## src/rtl/pipe_stage_reg.sv

```systemverilog
// Purpose: parametrised inter-stage pipeline register (data words, ctrl bundle, wb address).
// Latency: 1 cycle from push to output; the skid entry adds no latency on the normal path.
// Backpressure: SKID=0 gives combinational ready_o; SKID=1 gives a 2-entry skid with registered ready_o.
//
// Ports:
//   clk_i, rst_i                 clock (rising edge), asynchronous active-high reset
//   valid_i / ready_o            upstream handshake
//   data_i, ctrl_i, addr_i       upstream entry (NUM_DATA words, word k at [k*DATA_W +: DATA_W])
//   stall_i                      hazard stall, blocks pop regardless of ready_i
//   flush_i                      synchronous flush, kills every held entry and any push this cycle
//   valid_o / ready_i            downstream handshake
//   data_o, ctrl_o, addr_o       output entry; ctrl_o is forced to 0 while valid_o=0
//   count_o                      held entries (0..2)
module pipe_stage_reg #(
  parameter int DATA_W   = 32,
  parameter int NUM_DATA = 2,
  parameter int CTRL_W   = 2,
  parameter int ADDR_W   = 5,
  parameter int SKID     = 1
) (
  input  logic                       clk_i,
  input  logic                       rst_i,
  input  logic                       valid_i,
  output logic                       ready_o,
  input  logic [NUM_DATA*DATA_W-1:0] data_i,
  input  logic [CTRL_W-1:0]          ctrl_i,
  input  logic [ADDR_W-1:0]          addr_i,
  input  logic                       stall_i,
  input  logic                       flush_i,
  output logic                       valid_o,
  input  logic                       ready_i,
  output logic [NUM_DATA*DATA_W-1:0] data_o,
  output logic [CTRL_W-1:0]          ctrl_o,
  output logic [ADDR_W-1:0]          addr_o,
  output logic [1:0]                 count_o
);

  localparam int DW = NUM_DATA * DATA_W;

  logic              out_rdy;
  logic              push;
  logic              pop;
  logic [CTRL_W-1:0] ctrl_held;

  assign out_rdy = ready_i & ~stall_i;
  assign pop     = valid_o & out_rdy;
  assign push    = valid_i & ready_o & ~flush_i;

  // A bubble must never assert RegWrite or any other control bit.
  assign ctrl_o  = valid_o ? ctrl_held : '0;

  if (SKID == 0) begin : g_single

    logic              valid_q, valid_d;
    logic [DW-1:0]     data_q,  data_d;
    logic [CTRL_W-1:0] ctrl_q,  ctrl_d;
    logic [ADDR_W-1:0] addr_q,  addr_d;

    always_comb begin
      valid_d = valid_q;
      data_d  = data_q;
      ctrl_d  = ctrl_q;
      addr_d  = addr_q;
      if (flush_i) begin
        valid_d = 1'b0;
      end else if (push) begin
        // Covers push-with-pop too: the new entry replaces the departing one.
        valid_d = 1'b1;
        data_d  = data_i;
        ctrl_d  = ctrl_i;
        addr_d  = addr_i;
      end else if (pop) begin
        valid_d = 1'b0;
      end
    end

    always_ff @(posedge clk_i or posedge rst_i) begin
      if (rst_i) begin
        valid_q <= 1'b0;
        data_q  <= '0;
        ctrl_q  <= '0;
        addr_q  <= '0;
      end else begin
        valid_q <= valid_d;
        data_q  <= data_d;
        ctrl_q  <= ctrl_d;
        addr_q  <= addr_d;
      end
    end

    // Ready depends combinationally on downstream ready and stall.
    assign ready_o   = ~valid_q | out_rdy;
    assign valid_o   = valid_q;
    assign data_o    = data_q;
    assign ctrl_held = ctrl_q;
    assign addr_o    = addr_q;
    assign count_o   = {1'b0, valid_q};

  end else begin : g_skid

    typedef enum logic [1:0] {
      EMPTY = 2'd0,
      FULL1 = 2'd1,
      FULL2 = 2'd2
    } state_t;

    state_t            state_q, state_d;

    // Main register always drives the outputs; skid holds the second (younger) entry.
    logic [DW-1:0]     main_data_q, main_data_d;
    logic [CTRL_W-1:0] main_ctrl_q, main_ctrl_d;
    logic [ADDR_W-1:0] main_addr_q, main_addr_d;
    logic [DW-1:0]     skid_data_q, skid_data_d;
    logic [CTRL_W-1:0] skid_ctrl_q, skid_ctrl_d;
    logic [ADDR_W-1:0] skid_addr_q, skid_addr_d;

    always_comb begin
      state_d     = state_q;
      main_data_d = main_data_q;
      main_ctrl_d = main_ctrl_q;
      main_addr_d = main_addr_q;
      skid_data_d = skid_data_q;
      skid_ctrl_d = skid_ctrl_q;
      skid_addr_d = skid_addr_q;

      case (state_q)
        EMPTY: begin
          if (push) begin
            state_d     = FULL1;
            main_data_d = data_i;
            main_ctrl_d = ctrl_i;
            main_addr_d = addr_i;
          end
        end
        FULL1: begin
          if (push && pop) begin
            main_data_d = data_i;
            main_ctrl_d = ctrl_i;
            main_addr_d = addr_i;
          end else if (push) begin
            state_d     = FULL2;
            skid_data_d = data_i;
            skid_ctrl_d = ctrl_i;
            skid_addr_d = addr_i;
          end else if (pop) begin
            state_d = EMPTY;
          end
        end
        FULL2: begin
          // No push can arrive here: ready_o is low in this state.
          if (pop) begin
            state_d     = FULL1;
            main_data_d = skid_data_q;
            main_ctrl_d = skid_ctrl_q;
            main_addr_d = skid_addr_q;
          end
        end
        default: begin
          state_d = EMPTY;
        end
      endcase

      // Flush outranks stall and pop; stale register contents are harmless
      // because valid_o drops and ctrl_o is gated.
      if (flush_i) begin
        state_d = EMPTY;
      end
    end

    always_ff @(posedge clk_i or posedge rst_i) begin
      if (rst_i) begin
        state_q <= EMPTY;
      end else begin
        state_q <= state_d;
      end
    end

    always_ff @(posedge clk_i or posedge rst_i) begin
      if (rst_i) begin
        main_data_q <= '0;
        main_ctrl_q <= '0;
        main_addr_q <= '0;
        skid_data_q <= '0;
        skid_ctrl_q <= '0;
        skid_addr_q <= '0;
      end else begin
        main_data_q <= main_data_d;
        main_ctrl_q <= main_ctrl_d;
        main_addr_q <= main_addr_d;
        skid_data_q <= skid_data_d;
        skid_ctrl_q <= skid_ctrl_d;
        skid_addr_q <= skid_addr_d;
      end
    end

    // Ready is a pure function of registered state, breaking the ready path.
    assign ready_o   = (state_q != FULL2);
    assign valid_o   = (state_q != EMPTY);
    assign data_o    = main_data_q;
    assign ctrl_held = main_ctrl_q;
    assign addr_o    = main_addr_q;
    assign count_o   = state_q;

  end

endmodule

```

## config.mk

```make
export PLATFORM = asap7
export DESIGN_NAME = pipe_stage_reg
export DESIGN_NICKNAME = d
export VERILOG_FILES = /design/src/rtl/pipe_stage_reg.sv
export SDC_FILE = /design/constraint.sdc
export NUM_CORES = 1
export LEC_CHECK = 0
export BUFFER_PORTS_ARGS = -buffer_cell BUFx4_ASAP7_75t_R
export CORE_MARGIN = 3
export CORE_UTILIZATION = 40
export CORNER = BC
export CTS_BUF_LIST = BUFx4_ASAP7_75t_R
export DETAILED_ROUTE_END_ITERATION = 7
export GPL_ROUTABILITY_DRIVEN = 0
export PLACE_DENSITY_LB_ADDON = 0.08
export SLEW_MARGIN = 20
export SYNTH_ARGS = -nofsm -noshare
export SYNTH_HDL_FRONTEND = slang
export SYNTH_SLANG_ARGS = --single-unit
```

## constraint.sdc

```tcl
# times in ps, capacitances in fF
create_clock -name clk_i -period 880 [get_ports clk_i]
set_input_delay 176 -clock clk_i [delete_from_list [all_inputs] [get_ports clk_i]]
set_output_delay 176 -clock clk_i [all_outputs]
set_load 2 [all_outputs]
```

==> run_results.csv, run 1 <==
group,metric,value,unit
placement,io_buffers,151,
final_layout,layout-drive-gt1-share,0.386,
yosys,synthArstFlopShare,1.00,
yosys,synth_warnings,1,
sta,hold_violations,0,
floorplanning,design.core.area,269,sq um
grt,gr-total-overflow,0,
floorplanning,start_util,0.413,
final_layout,finish.utilization,0.502,
power,p_leak,61.6,nW
setup_path,end_kind,"output pin",
power,p_sw_frac,0.316,
cts,clk_pin_slew,20,ps
yosys,ys_ff_latch,144,
setup_path,crit_path_start_kind,"flip-flop",
cts,cts_buffers,17,
grt,grt_max_degree,90,
placement,dp_hpwl,1810,um
power,power.share.sequential,0.402,
yosys,synth_seq_area_share,0.492,
cts,cts_buffer_depth,2,
final_layout,area.growth.synth_to_final,21.4,%
sta,finalCriticalPeriod,443,ps
routing,wire_per_inst,2.53,um
sta,finClkSkew,4.26,ps
cts,postCtsSetupRepairBufs,0,
floorplanning,die_area,513,sq um
cts,cts_hold_buf,0,
grt,grt_pass1_wl,4470,um
grt,grt_pass1_vias,7415,
routing,wl,3030,um
cts,post_cts_resized,0,
sta,setup_viol,0,
sta,tightest_slew,278,ps
floorplanning,dieWidth,22.7,um
final_layout,layout_common_cells,"BUFx4 (169), INVx1 (146), AO21x1 (146), DFFASRHQNx1 (144), TIEHIx1 (144)",
power,vdd_drop_max,1.87,mV
sta,final_max_slew_viol_count,0,
power,p_switching,0.000275,W
setup_path,arrival,267,ps
final_layout,fin_nets,1139,
routing,avgViaCountPerCell,7.09,
power,powerDensity,6450,mW/mm^2
sta,post-route-period-util,0.504,
floorplanning,io-pin-count,152,
routing,dr.pass1.iters,4,
routing,via_count,8463,
cts,cts_tree,"built",
sta,fin_tns_setup,0,ps
run,maxCapViolations,0,
final_layout,final_common_cell,"BUFx4",
routing,remaining_drc_errors,0,
cts,worstSkewPairLatency,56,ps
cts,h-tree-depth,4,
outcome,status,"finished clean",
floorplanning,num_rows,60,
sta,holdWs,56.8,ps
cts,clock-sinks,144,
setup_path,path_max_fanout,73,
routing,ant_nets,0,
cts,cts_root_buf,"BUFx4",
sta,rsz0062_at_grt,"no",
power,clock_power_share,0.179,
min_path,min_path_type,"reg -> reg",
yosys,syn_area,111,sq um
yosys,synth_ff_type,"DFFASRHQNx1",
yosys,syn_inst,815,
setup_path,crit_required,704,ps
yosys,synth_cell_types,19,
power,internal_power,0.000594,W
power,power_frac_comb,0.419,
yosys,syn_area_per_cell,0.136,sq um
grt,grt_use_total,0.0697,
routing,first_iter_violations,247,
sta,relSlewSlack,0.131,
setup_path,path_class,"reg -> out",
sta,max_freq,2260,MHz
floorplanning,die_y,22.7,um
final_layout,diodes,0,
## final cells by class
| type | count | area [sq um] |
|---|---|---|
| clock buffer | 18 | 1.84 |
| clock inverter | 13 | 1.47 |
| fill | 1496 | 134 |
| inverter | 149 | 6.59 |
| multi-input combinational | 444 | 43.2 |
| sequential | 144 | 54.6 |
| tap | 120 | 3.50 |
| tie | 144 | 6.30 |
| timing repair buffer | 162 | 17.2 |
## metrics by stage
stage,cell area (sq um),instances,power [W],setup slack (ps)
3_3_place_gp,130,1159,0.000719,378
3_5_place_dp,130,1159,0.000721,372
6_report,135,1194,0.000869,437
5_1_grt,135,1194,0.000900,423
2_1_floorplan,117,958,0.000636,435
4_1_cts,134,1190,0.000873,429
## sequential cells by signal, indices dropped and copies added, names as in the netlist
register,cells
data_o,64
g_skid.skid_data_q,64
addr_o,5
g_skid.skid_addr_q,5
count_o,2
ctrl_held,2
g_skid.skid_ctrl_q,2
## power by group through the flow
| stage | Sequential, W | Clock, W | Combinational [W] |
|---|---|---|---|
| 6_report | 0.000350 | 0.000155 | 0.000364 |
| 3_3_place_gp | 0.000356 | 0 | 0.000362 |
| 5_1_grt | 0.000353 | 0.000164 | 0.000383 |
| 2_1_floorplan | 0.000357 | 0 | 0.000279 |
| 3_5_place_dp | 0.000357 | 0 | 0.000364 |
| 4_1_cts | 0.000350 | 0.000158 | 0.000365 |
## worst paths after layout
check                                       start                      to  slack, ps  depth (start not counted)
setup / recovery                       count_o[1]                 ready_o        437                          3
hold / removal             g_skid.skid_data_q[63]  g_skid.skid_data_q[63]         57                          3
hold reg to reg            g_skid.skid_data_q[63]  g_skid.skid_data_q[63]         57                          3
max in group asynchronous                   rst_i              data_o[21]        655                          4
setup reg to reg                       count_o[1]              data_o[56]        489                          6
min in group asynchronous                   rst_i              data_o[50]        120                          2
## cell usage after synthesis (all sizes together), types with 2 or more instances
cell type	n	share of area
AND3	74	0.058
DFFASRHQN	144	0.49
AO21	216	0.18
OA21	72	0.066
OAI21	2	0.0021
AND2	3	0.0024
OA211	71	0.075
BUF	77	0.060
NAND2	3	0.0024
INV	149	0.059
## routing by layer
metal  global-route usage  vias to the layer above  routed length [um]
M6                      0                        0                   0
M2                  0.153                     4809                1150
M7                      0                        -                   0
M4                 0.0401                      100                 375
M1                      -                     3090                   -
M3                  0.125                      462                1330
M5                 0.0265                        2                 171
## kinds of logic (layout without fill, tap and decap cells)
group                  Yosys count  in the layout  synth area share
and+or+nand+nor                 82             82            0.0648
buffers and inverters          226            342             0.119
DFF                            144            144             0.492
AOI/OAI and AO/OA              362            362             0.323
other                            1            144          0.000394
## critical path: stages (launching register included)
cell and delay, ps:
DFFASRHQNx1 60, INVx2 13, NAND2x2 87, BUFx4 47
Note: power is estimated with default switching activity, not from simulation.
==> run 2, diff against run 1 <==
--- a/config.mk
+++ b/config.mk
@@ -5,6 +5,7 @@
 export SDC_FILE = /design/constraint.sdc
 export NUM_CORES = 1
 export LEC_CHECK = 0
+export ABC_AREA = 1
 export BUFFER_PORTS_ARGS = -buffer_cell BUFx4_ASAP7_75t_R
 export CORE_MARGIN = 3
 export CORE_UTILIZATION = 40
==> constraint.sdc (replaced) <==
# times in ps, capacitances in fF
create_clock -name clk_i -period 460 [get_ports clk_i]
set_input_delay 92 -clock clk_i [delete_from_list [all_inputs] [get_ports clk_i]]
set_output_delay 92 -clock clk_i [all_outputs]
set_load 2 [all_outputs]
==> run_results.csv, run 2 <==
group,metric,value,unit
setup_path,arrival,251,ps
final_layout,fin_nets,1221,
min_path,min_path_type,"reg -> reg",
setup_path,crit_path_top_delay_cell,"DFFASRHQNx1",
routing,wl_m4,241,um
final_layout,multi_input_comb_area,44.2,sq um
placement,dp_hpwl,1820,um
power,power.share.sequential,0.396,
power,powerDensity,14300,mW/mm^2
cts,worstSkewPairLatency,56,ps
yosys,syn_area_per_cell,0.131,sq um
routing,avgViaCountPerCell,5.92,
setup_path,crit_required,368,ps
floorplanning,die_y,22.9,um
setup_path,end_kind,"output pin",
routing,wire_per_inst,1.98,um
power,p_sw_frac,0.380,
final_layout,regArea,54.6,sq um
run,maxCapViolations,0,
yosys,netlist_top_cells_count,"INVx1 (220), NOR2x1 (146), DFFASRHQNx1 (144), AO21x1 (143), OAI21x1 (143)",
floorplanning,num_rows,61,
yosys,synth_seq_area_share,0.477,
floorplanning,io-pin-count,152,
final_layout,area.growth.synth_to_final,20.9,%
cts,cts_buffer_depth,2,
yosys,synth_top_area_share,0.477,
routing,wl_m2,1070,um
sta,fin_tns_setup,0,ps
yosys,synthArstFlopShare,1.00,
sta,holdWs,44.1,ps
yosys,synth-simple-area-share,0.127,
min_path,whs_path_depth,3,
setup_path,max_stage_delay,65,ps
cts,clk_pin_slew,20,ps
power,vdd_drop_max,3.33,mV
power,power_frac_comb,0.454,
final_layout,layout-drive-gt1-share,0.179,
cts,h-tree-depth,4,
power,p_leak,55.9,nW
cts,cts_buffers,17,
setup_path,reg2reg_depth,7,
power,clock_power_share,0.150,
sta,finClkSkew,3.86,ps
sta,final_max_slew_viol_count,0,
sta,setup_viol,0,
setup_path,crit_path_start_kind,"flip-flop",
yosys,synth_area_leader_cell,"DFFASRHQNx1",
yosys,synth_compound_area_frac,0.259,
yosys,synth_cell_types,20,
final_layout,fillerInstances,1534,
setup_path,timing.rr.start,"count_o[1]",
cts,clock-sinks,144,
routing,m3_wirelength,1060,um
final_layout,layout_common_cells,"INVx1 (219), BUFx4 (169), NOR2x1 (146), DFFASRHQNx1 (144), TIEHIx1 (144)",
cts,cts_hold_buf,0,
routing,remaining_drc_errors,0,
yosys,yosys-top-cells-area,"DFFASRHQNx1 (48%), OAI21x1 (15%), NOR2x1 (11%)",
yosys,synth_warnings,1,
cts,cts_tree,"built",
sta,tightest_slew,223,ps
setup_path,path_max_fanout,59,
routing,first_iter_violations,132,
cts,post_cts_resized,0,
min_path,holdCritStartpoint,"data_o[42]",
grt,grt_max_degree,85,
yosys,yosysMostFrequentCell,"INVx1",
yosys,syn_area,114,sq um
final_layout,diodes,0,
setup_path,worstPathCellList,"INVx4 > NAND2x2 > BUFx3 > BUFx4",
yosys,synth_comb_area_leader,"compound AO/OA/AOI/OAI gates",
grt,grt_pass1_wl,3940,um
routing,via_count,7576,
sta,post-route-period-util,0.746,
min_path,hold-path-endpoint,"data_o[42]",
routing,wl,2540,um
yosys,synth_ff_type,"DFFASRHQNx1",
setup_path,reg2reg_to,"g_skid.skid_data_q[2]",
floorplanning,design.core.area,277,sq um
floorplanning,die_area,525,sq um
floorplanning,dieWidth,22.9,um
yosys,synth_xor_xnor_area_share,0,
sta,hold_violations,0,
sta,max_freq,2910,MHz
placement,io_buffers,151,
setup_path,r2r_setup_slack,193,ps
cts,cts_root_buf,"BUFx4",
sta,relSlewSlack,0.304,
grt,grt_pass1_vias,6795,
outcome,status,"finished clean",
final_layout,final_common_cell,"INVx1",
cts,postCtsSetupRepairBufs,0,
yosys,synthAdderAreaFrac,0,
grt,grt_use_total,0.0591,
sta,rsz0062_at_grt,"no",
routing,dr.pass1.iters,4,
power,p_switching,0.000749,W
yosys,ys_ff_latch,144,
setup_path,path_class,"reg -> out",
yosys,syn_inst,875,
power,internal_power,0.00122,W
grt,gr-total-overflow,0,
routing,ant_nets,0,
sta,finalCriticalPeriod,343,ps
floorplanning,start_util,0.412,
-- run 2: through the flow --
| step | power, W | cell area (sq um) | std cells | util | worst slack (ps) |
|---|---|---|---|---|---|
| 2_1_floorplan | 0.00145 | 121 | 1018 | - | 98.8 |
| 4_1_cts | 0.00200 | 138 | 1279 | 0.498 | 106 |
| 3_5_place_dp | 0.00171 | 135 | 1247 | 0.488 | 147 |
| 5_1_grt | 0.00206 | 138 | 1279 | 0.498 | 104 |
| 3_3_place_gp | 0.00170 | 135 | 1247 | 0.488 | 149 |
| 6_report | 0.00197 | 138 | 1279 | 0.498 | 117 |
-- run 2: layout make-up --
class / count / share of cell area
Timing Repair Buffer: 163 / 0.122
Inverter: 222 / 0.0708
Multi-Input combinational cell: 452 / 0.319
Tie cell: 144 / 0.0455
Clock inverter: 14 / 0.00812
Clock buffer: 18 / 0.0133
Sequential cell: 144 / 0.395
Tap cell: 122 / 0.0257
-- run 2: cell families (layout without fill, tap and decap cells) --
group	Yosys count	count (layout)
AOI/OAI and AO/OA	290	290
buffers and inverters	278	417
and+or+nand+nor	162	162
DFF	144	144
other	1	144
-- run 2: how the worst max path moves through the flow --
stage / cells after the start / endpoint / slack [ps] / from
2_1_floorplan: 1 / addr_o[0] / 99 / rst_i
3_3_place_gp: 8 / g_skid.skid_data_q[52] / 149 / stall_i
5_1_grt: 4 / ready_o / 104 / count_o[1]
4_1_cts: 4 / ready_o / 106 / count_o[1]
3_5_place_dp: 8 / g_skid.skid_data_q[7] / 147 / stall_i
6_report: 4 / ready_o / 117 / count_o[1]
-- run 2: power by group through the flow --
| stage | clock [W] | combinational (W) | sequential [W] |
|---|---|---|---|
| after floorplan | 0 | 0.000651 | 0.000795 |
| after global placement | 0 | 0.000906 | 0.000796 |
| after detailed placement | 0 | 0.000909 | 0.000798 |
| after CTS | 0.000304 | 0.000912 | 0.000783 |
| after global routing | 0.000317 | 0.000953 | 0.000791 |
| final | 0.000296 | 0.000896 | 0.000782 |
-- run 2: worst max-delay path, delay by kind of cell (launching register included) --
kind / cells / cell delay [ps]
DFF: 1 / 65
and+or+nand+nor: 1 / 13
buffers and inverters: 3 / 112
-- run 2: per-layer routing --
layer,vias up,share of wire,global-route usage
M1,3043,-,-
M3,301,0.42,0.101
M7,-,0,0
M5,0,0.067,0.0273
M4,102,0.095,0.0304
M6,0,0,0
M2,4130,0.42,0.134
==> run 3, diff against run 2 <==
==> constraint.sdc (replaced) <==
# times in ps, capacitances in fF
create_clock -name clk_i -period 300 [get_ports clk_i]
set_input_delay 60 -clock clk_i [delete_from_list [all_inputs] [get_ports clk_i]]
set_output_delay 60 -clock clk_i [all_outputs]
set_load 2 [all_outputs]
==> run_results.csv, run 3 (synthesis gave the netlist of run 2 again) <==
group,metric,value,unit
outcome,status,"finished clean",
routing,wl,2530,um
grt,grt_use_m4,0.0302,
floorplanning,io-pin-count,152,
cts,clk_pin_slew,19,ps
sta,hold_violations,0,
routing,avgViaCountPerCell,5.87,
routing,via_count,7566,
setup_path,path_max_fanout,143,
routing,wl_m4,246,um
setup_path,worstPathCellList,"NAND2x2 > BUFx24 > BUFx4",
floorplanning,die_area,525,sq um
floorplanning,num_rows,61,
final_layout,diodes,0,
grt,top_usage_layer,"M2",
sta,finalCriticalPeriod,280,ps
final_layout,fillerInstances,1593,
sta,rsz0062_at_grt,"no",
power,p_total,0.00303,W
final_layout,layout_common_cells,"INVx1 (219), BUFx4 (169), NOR2x1 (146), DFFASRHQNx1 (144), TIEHIx1 (144)",
final_layout,layout-drive-gt1-share,0.187,
placement,io_buffers,151,
floorplanning,die_y,22.9,um
run,maxCapViolations,0,
final_layout,fin_nets,1232,
sta,fin_tns_setup,0,ps
cts,post_cts_resized,0,
grt,grt_use_total,0.0589,
grt,gr-total-overflow,0,
setup_path,max_stage_delay,64,ps
cts,cts_buffer_depth,2,
placement,dp_hpwl,1870,um
cts,cts_buffers,17,
sta,setup_viol,0,
setup_path,path_class,"reg -> out",
cts,h-tree-depth,4,
setup_path,crit_buf_inv,2,
setup_path,arrival,220,ps
routing,ant_nets,0,
sta,finClkSkew,4.76,ps
routing,first_iter_violations,151,
cts,worstSkewPairLatency,57,ps
setup_path,crit_required,240,ps
grt,use_m2,0.129,
cts,cts_root_buf,"BUFx4",
routing,m3_wirelength,1100,um
min_path,min_path_type,"in -> async",
setup_path,crit_path_start_kind,"flip-flop",
floorplanning,design.core.area,277,sq um
power,powerDensity,21700,mW/mm^2
routing,wire_per_inst,1.96,um
routing,wl_m2,1010,um
routing,remaining_drc_errors,0,
cts,cts_tree,"built",
cts,clock-sinks,144,
floorplanning,start_util,0.412,
setup_path,end_kind,"output pin",
sta,relSlewSlack,0.405,
grt,grt_pass1_vias,7007,
sta,final_max_slew_viol_count,0,
power,p_leak,58.2,nW
cts,cts_hold_buf,0,
sta,max_freq,3570,MHz
sta,tightest_slew,190,ps
grt,grt_pass1_wl,3950,um
final_layout,final_common_cell,"INVx1",
grt,use_m3,0.105,
sta,post-route-period-util,0.935,
floorplanning,dieWidth,22.9,um
setup_path,crit_path_top_delay_cell,"DFFASRHQNx1",
setup_path,path_delay_family,"buffers and inverters",
routing,dr.pass1.iters,4,
grt,grt_max_degree,144,
final_layout,area.growth.synth_to_final,22.4,%
power,vdd_drop_max,4.92,mV
-- run 3: changes by cell type in the layout (fill, tap and decap cells not counted), sizes merged --
cell / delta
BUF: +11
CKINVDC: +1
INV: -1
-- run 3: per-layer routing --
metal  vias up  part of all wire
M6           0                 0
M1        3065                 -
M7           -                 0
M3         302              0.43
M5           0             0.068
M2        4100              0.40
M4          99             0.097
-- run 3: area by class of cell --
cell class                      count  area [sq um]  area share
Sequential cell                   144          54.6       0.390
Multi-Input combinational cell    452          44.2       0.316
Clock buffer                       18          1.84      0.0131
Clock inverter                     14          1.34     0.00958
Inverter                          222          9.80      0.0700
Tap cell                          122          3.56      0.0254
Timing Repair Buffer              174          18.4       0.132
Tie cell                          144          6.30      0.0450
-- run 3: power breakdown --
part / total (W) / internal [W] / switching [W]
logic: 0.00138 / 0.000606 / 0.000775
clock network: 0.000455 / 0.000169 / 0.000286
registers: 0.00120 / 0.00111 / 0.0000892
total: 0.00303 / 0.00188 / 0.00115
-- run 3: what timing repair did --
action,4_1_cts,5_1_grt
setup buffers,0,2
setup endpoints to repair,0,1
hold endpoints to repair,0,0
-- run 3: through the flow --
stage / area, sq um / setup slack [ps] / utilization / cells / hold slack (ps)
2_1_floorplan: 121 / 97.2 / - / 1018 / 42.8
3_3_place_gp: 137 / 56.0 / 0.492 / 1256 / 44.3
3_5_place_dp: 137 / 54.7 / 0.492 / 1256 / 44.6
4_1_cts: 140 / 0.269 / 0.504 / 1288 / 26.2
5_1_grt: 140 / 0.538 / 0.505 / 1290 / 17.4
6_report: 140 / 19.6 / 0.505 / 1290 / 23.5
-- run 3: final timing paths --
path                       startpoint         end  slack, ps  cells past startpoint
max                        count_o[0]     ready_o         20                      3
min                             rst_i  data_o[28]         24                      2
max reg2reg                count_o[0]  data_o[18]         59                      5
min reg2reg                data_o[52]  data_o[52]         44                      3
max in group asynchronous       rst_i   data_o[4]        188                      3
min in group clk_i            ready_i  count_o[1]         30                      4
